<file path="src/rtl/wino_pkg.sv">
// Shared constants, enums and the 12-bit saturation helper for the Winograd
// output stages.
package wino_pkg;

   localparam int TILE   = 6;
   localparam int DATA_W = 12;
   localparam int ACC_W  = 20;
   localparam int ADDR_W = 16;
   localparam int DIM_W  = 9;

   typedef enum logic {
      SZ_6X6 = 1'b0,
      SZ_4X4 = 1'b1
   } size_type_e;

   typedef enum logic [1:0] {
      ST_IDLE  = 2'd0,
      ST_ACCUM = 2'd1,
      ST_DRAIN = 2'd2
   } state_e;

   function automatic logic signed [DATA_W-1:0] sat12(input logic signed [ACC_W-1:0] v);
      logic signed [ACC_W-1:0] hi;
      logic signed [ACC_W-1:0] lo;
      hi = ACC_W'(2047);
      lo = ACC_W'(-2048);
      if (v > hi)
         return DATA_W'(2047);
      else if (v < lo)
         return DATA_W'(-2048);
      else
         return v[DATA_W-1:0];
   endfunction

endpackage

</file>
<file path="src/rtl/wino_addr_gen.sv">
// Combinational feature-map address and bounds check: od*H*W + row*W + col,
// evaluated wide and truncated to the memory address width.
module wino_addr_gen
   import wino_pkg::*;
(
   input  logic [7:0]        od,
   input  logic [DIM_W:0]    row,
   input  logic [DIM_W:0]    col,
   input  logic [DIM_W-1:0]  height,
   input  logic [DIM_W-1:0]  width,
   output logic [ADDR_W-1:0] addr,
   output logic              in_bounds
);

   logic [26:0] plane_off;
   logic [26:0] line_off;

   always_comb begin
      plane_off = 27'(od) * 27'(height) * 27'(width);
      line_off  = 27'(row) * 27'(width);
      addr      = ADDR_W'(plane_off + line_off + 27'(col));
      // row/col carry one extra bit so base+offset past 511 still reads as out of bounds
      in_bounds = (row < {1'b0, height}) && (col < {1'b0, width});
   end

endmodule

</file>
<file path="src/rtl/wino_out_accum.sv">
// Accumulates Winograd PE output tiles across input channels, then drains the
// saturated results to output memory one element per accepted write.
module wino_out_accum #(
   parameter int TILE   = wino_pkg::TILE,
   parameter int DATA_W = wino_pkg::DATA_W,
   parameter int ACC_W  = wino_pkg::ACC_W,
   parameter int ADDR_W = wino_pkg::ADDR_W,
   parameter int DIM_W  = wino_pkg::DIM_W
) (
   input  logic                     clk,
   input  logic                     reset,
   input  logic                     in_valid,
   output logic                     in_ready,
   input  logic signed [DATA_W-1:0] in_tile [0:TILE-1][0:TILE-1],
   input  logic                     in_size_type,
   input  logic [DIM_W-1:0]         in_row_base,
   input  logic [DIM_W-1:0]         in_col_base,
   input  logic [7:0]               in_od,
   input  logic                     in_last,
   input  logic [DIM_W-1:0]         total_height,
   input  logic [DIM_W-1:0]         total_width,
   output logic                     mem_wr_en,
   input  logic                     mem_wr_ready,
   output logic [ADDR_W-1:0]        mem_wr_addr,
   output logic signed [DATA_W-1:0] mem_wr_data,
   output logic                     tile_done,
   output logic                     busy
);
   import wino_pkg::*;

   state_e                  state_q;
   size_type_e              size_q;
   logic [DIM_W-1:0]        row_base_q;
   logic [DIM_W-1:0]        col_base_q;
   logic [7:0]              od_q;
   logic [2:0]              r_q;
   logic [2:0]              c_q;
   logic signed [ACC_W-1:0] acc [0:TILE-1][0:TILE-1];

   logic [2:0]        last_idx;
   logic [DIM_W:0]    cur_row;
   logic [DIM_W:0]    cur_col;
   logic [ADDR_W-1:0] gen_addr;
   logic              in_bounds;
   logic              beat;
   logic              advance;

   // Handshakes: a tile beat transfers on a rising edge where in_valid && in_ready;
   // a write transfers where mem_wr_en && mem_wr_ready. A producer holds valid and
   // its payload until the transfer; this stage holds mem_wr_addr/data while stalled.
   assign beat     = in_valid && in_ready;
   assign last_idx = (size_q == SZ_4X4) ? 3'd3 : 3'd5;
   assign cur_row  = (DIM_W+1)'(row_base_q) + (DIM_W+1)'(r_q);
   assign cur_col  = (DIM_W+1)'(col_base_q) + (DIM_W+1)'(c_q);

   wino_addr_gen u_addr_gen (
      .od        (od_q),
      .row       (cur_row),
      .col       (cur_col),
      .height    (total_height),
      .width     (total_width),
      .addr      (gen_addr),
      .in_bounds (in_bounds)
   );

   // Out-of-map positions retire without a write, one cycle each.
   assign advance     = (state_q == ST_DRAIN) && (!in_bounds || mem_wr_ready);
   assign in_ready    = (state_q != ST_DRAIN);
   assign busy        = (state_q != ST_IDLE);
   assign mem_wr_en   = (state_q == ST_DRAIN) && in_bounds;
   assign mem_wr_addr = mem_wr_en ? gen_addr : '0;
   assign mem_wr_data = mem_wr_en ? sat12(acc[r_q][c_q]) : '0;

   always_ff @(posedge clk or negedge reset) begin
      if (!reset) begin
         state_q    <= ST_IDLE;
         size_q     <= SZ_6X6;
         row_base_q <= '0;
         col_base_q <= '0;
         od_q       <= '0;
         r_q        <= '0;
         c_q        <= '0;
         tile_done  <= 1'b0;
         for (int i = 0; i < TILE; i++)
            for (int j = 0; j < TILE; j++)
               acc[i][j] <= '0;
      end else begin
         tile_done <= 1'b0;
         case (state_q)
            ST_IDLE: begin
               if (beat) begin
                  size_q     <= size_type_e'(in_size_type);
                  row_base_q <= in_row_base;
                  col_base_q <= in_col_base;
                  od_q       <= in_od;
                  for (int i = 0; i < TILE; i++)
                     for (int j = 0; j < TILE; j++)
                        acc[i][j] <= ACC_W'(in_tile[i][j]);
                  state_q <= in_last ? ST_DRAIN : ST_ACCUM;
               end
            end
            ST_ACCUM: begin
               if (beat) begin
                  for (int i = 0; i < TILE; i++)
                     for (int j = 0; j < TILE; j++)
                        acc[i][j] <= acc[i][j] + ACC_W'(in_tile[i][j]);
                  if (in_last)
                     state_q <= ST_DRAIN;
               end
            end
            ST_DRAIN: begin
               if (advance) begin
                  if (c_q == last_idx) begin
                     c_q <= '0;
                     if (r_q == last_idx) begin
                        r_q       <= '0;
                        state_q   <= ST_IDLE;
                        tile_done <= 1'b1;
                        for (int i = 0; i < TILE; i++)
                           for (int j = 0; j < TILE; j++)
                              acc[i][j] <= '0;
                     end else begin
                        r_q <= r_q + 3'd1;
                     end
                  end else begin
                     c_q <= c_q + 3'd1;
                  end
               end
            end
            default: state_q <= ST_IDLE;
         endcase
      end
   end

endmodule

</file>
<file path="config.mk">
export PLATFORM = asap7
export DESIGN_NAME = wino_out_accum
export DESIGN_NICKNAME = d
export VERILOG_FILES = /design/src/rtl/wino_pkg.sv /design/src/rtl/wino_addr_gen.sv /design/src/rtl/wino_out_accum.sv
export SDC_FILE = /design/constraint.sdc
export NUM_CORES = 2
export LEC_CHECK = 0
export BUFFER_PORTS_ARGS = -buffer_cell BUFx2_ASAP7_75t_R
export CORE_MARGIN = 1
export CORE_UTILIZATION = 33
export CORNER = WC
export DETAILED_ROUTE_END_ITERATION = 8
export PLACE_DENSITY = 0.5
export SYNTH_ARGS = -nofsm -noshare
export SYNTH_HDL_FRONTEND = slang
export SYNTH_HIERARCHICAL = 1
export SYNTH_MINIMUM_KEEP_SIZE = 0
export SYNTH_SLANG_ARGS = --single-unit
</file>
<file path="constraint.sdc">
# times in ps, capacitances in fF
create_clock -name clk -period 4110 [get_ports clk]
set_input_delay 411 -clock clk [delete_from_list [all_inputs] [get_ports clk]]
set_output_delay 411 -clock clk [all_outputs]
set_load 0.5 [all_outputs]
</file>
==> run metrics <==
max-cap violations=0; synth top area cells=DFFASRHQNx1 20%, AO21x1 8.4%, AO22x1 6.0%, INVx1 4.9%, BUFx2 4.6%; post-CTS setup buffer count=0; die width=67.84 µm; die height=67.84 µm; post-synthesis register bit count=756; post-synthesis simple-gate area fraction=24.14%; Compound-Gate Fraction of Synth Area=33.29%; post-CTS sizing=0; Crit. End Element=primary output; number of global-route vias before repair=100.7k; Warnings, synthesis=33; prevailing post-synth register cell=DFFASRHQNx1; adder-cell share of the synthesized area=6.714%; Synth top area share=20.04%; post-synthesis cell area=1430 µm²; Buffers on Ports=513; Final Setup Violations=0; setup_tns=0 ps; Routed WL per cell=3.672 µm; area of the multi-input gates=1003 µm²; Max stage delay on crit path=149 ps; cell count after synthesis=12.39k; Crit path top cell by count=FAx1; Boundary Pins=514; final hold viol count=0; outcome=complete, but fails checks; Post-DP HPWL=37840 µm; DRT iter0 DRCs=3676; FMAX=335.1 MHz; Worst Hold Class=register to register; CTS sink cnt=756; CP Class=input port to primary output; clock root cell=BUFx16f; RSZ-0062 raised after global routing=no; Max-Slew Margin vs Limit=-7.200%; WL final=50190 µm; num rows=243; DRT Pass-1 Iters=6; worst skew pair latency=150 ps; failing checks=max-slew violations; Synth-to-Final Area Change=4.741%; largest net degree at the start of global routing=99; GP Congestion=0.6133; GRT Overall Usage=12.42%; worst-margin pin slew=343.0 ps; critical path peak fanout=25; max-slew violations=37; cell taking the most area after synthesis=DFFASRHQNx1; filler instances=22.04k; vias after detailed routing=123.6k; antenna cells=0; XOR/XNOR share of the synthesized area=5.964%; required time worst endpoint=3699 ps; drc violations=0; Setup crit start kind=input port; clk buf depth=3; FFs w/ async S/R, synth=100.0%; ratio of final minimum period to clock period=72.62%; Final ANT Viol Nets=0; Initial Util=33.15%; Avg Vias per Cell=9.045; Layout Nets=13.60k; Distinct cells, synth=52; first-pass GRT wire length=69510 µm; Num CTS Buffers=57; slowest CP cell=FAx1; final core occ=34.72%; proportion of layout cells with a drive suffix above 1=27.84%; die area=4602 µm²; clock-pin slew on the worst setup and hold paths=22 ps; CTS Hold Bufs=0; CORE AREA=4315 µm²; Seq/Total Area, Yosys=20.04%; min Tclk post-route=2985 ps; area occupied by registers=286.6 µm²; Post-Route Skew=20.58 ps; largest family of logic cells by synthesized area=compound AO/OA/AOI/OAI gates; total congestion overflow=0; Fin Hold WS=102.4 ps; CP arrival=2574 ps; CTS tree=built; H-Tree Depth=2; syn_area_per_cell=0.1155 µm²
==> logic make-up after synthesis <==
| kind of cell | after synthesis |
|---|---|
| xor+xnor | 531 |
| flops | 756 |
| other cells | 1 |
| fa+ha+maj | 608 |
| simple gates | 3770 |
| compound gates | 4160 |
| buf+inv | 2559 |
==> cells in the mapped netlist, types with 37 or more instances <==
cell type    number
AO22x1          653
OA33x2           41
AO21x1         1376
OR2x2           194
NOR3x1           70
AND3x1          600
FAx1            223
OA22x2           37
AOI21x1         245
AND2x2          657
XOR2x2          146
BUFx3            43
DFFASRHQNx1     756
AO222x2          89
MAJx2           385
BUFx2           901
OA211x2         440
AOI22x1          63
INVx1          1589
AO32x1          139
AO221x1         293
NOR2x1          689
AND4x1          209
OAI22x1          46
XNOR2x2         375
AND5x1           60
OAI21x1         247
NAND2x1         695
OR5x1            45
OR4x1           137
OA21x2          402
OR3x1           381
==> registers in the layout, summed over array words and instances, names as in the netlist <==
signal,cells
tile_done,1
row_base_q,9
r_q,3
col_base_q,9
od_q,8
size_q,1
state_q,2
c_q,3
acc,720
==> placed cells by master (no fill, tap or decap), types with 57 or more instances in the layout <==
| cell type | Yosys | final |
|---|---|---|
| OA211x2 | 440 | 440 |
| OR2x2 | 194 | 194 |
| INVx1 | 1589 | 1585 |
| MAJx2 | 385 | 385 |
| AOI21x1 | 245 | 245 |
| NOR3x1 | 70 | 70 |
| AO221x1 | 293 | 293 |
| AND2x2 | 657 | 657 |
| AND5x1 | 60 | 60 |
| BUFx5 | 0 | 59 |
| AND3x1 | 600 | 600 |
| NOR2x1 | 689 | 688 |
| OAI21x1 | 247 | 247 |
| AO22x1 | 653 | 653 |
| TIEHIx1 | 1 | 756 |
| BUFx2 | 901 | 554 |
| XOR2x2 | 146 | 146 |
| OA21x2 | 402 | 402 |
| BUFx24 | 0 | 57 |
| OR4x1 | 137 | 137 |
| AOI22x1 | 63 | 63 |
| DFFASRHQNx1 | 756 | 756 |
| AND4x1 | 209 | 209 |
| FAx1 | 223 | 223 |
| XNOR2x2 | 375 | 375 |
| OR3x1 | 381 | 381 |
| AO222x2 | 89 | 89 |
| AO32x1 | 139 | 139 |
| NAND2x1 | 695 | 695 |
| AO21x1 | 1376 | 1375 |
==> final cells by class <==
type                            count  share of cell area [%]
Clock buffer                       82                   1.922
Clock inverter                     24                  0.2637
Inverter                         1607                   4.720
Multi-Input combinational cell   9069                   66.94
Sequential cell                   756                   19.13
Tap cell                          731                   1.423
Tie cell                          756                   2.207
Timing Repair Buffer              643                   3.399
==> worst max-delay path: cells and delay by family <==
family / cells / cell delay (ps)
adders and majority gates: 19 / 1405
xor gates and xnor gates: 7 / 343
and+or+nand+nor: 3 / 137
buffers and inverters: 8 / 265
==> per-layer routing <==
layer | vias up | track usage, % | wire length (µm)
M1 | 43678 | - | -
M6 | 0 | 0 | 15
M5 | 14 | 3.029 | 1897
M4 | 569 | 3.460 | 4833
M2 | 72332 | 28.83 | 19040
M7 | - | 0 | 0
M3 | 7028 | 25.16 | 24400
==> stage by stage <==
step                      instance area, µm²  worst slack [ps]  std cells
after global placement                  1465              1124      13562
after detailed placement                1465              1117      13562
final                                   1498              1125      13668
after CTS                               1498              1110      13668
after global routing                    1498              1026      13668
after floorplan                         1463              1293      13140
==> path summary, 6_finish.rpt <==
| check | from | endpoint | slack (ps) | depth (start not counted) |
|---|---|---|---|---|
| min reg2reg | acc[272]$_DFFE_PN0P_ | acc[272]$_DFFE_PN0P_ | 102 | 1 |
| max reg2reg | c_q[1]$_DFFE_PN0P_ | acc[144]$_DFFE_PN0P_ | 2202 | 28 |
| max in group asynchronous | reset | acc[432]$_DFFE_PN0P_ | 3332 | 4 |
| min | acc[272]$_DFFE_PN0P_ | acc[272]$_DFFE_PN0P_ | 102 | 1 |
| min in group asynchronous | reset | acc[60]$_DFFE_PN0P_ | 270 | 1 |
| max | total_height[0] | mem_wr_addr[15] | 1125 | 37 |
Power is left out: the tool's default activity adds up to more than one toggle a clock period on the data nets, which glitch-free logic cannot reach.
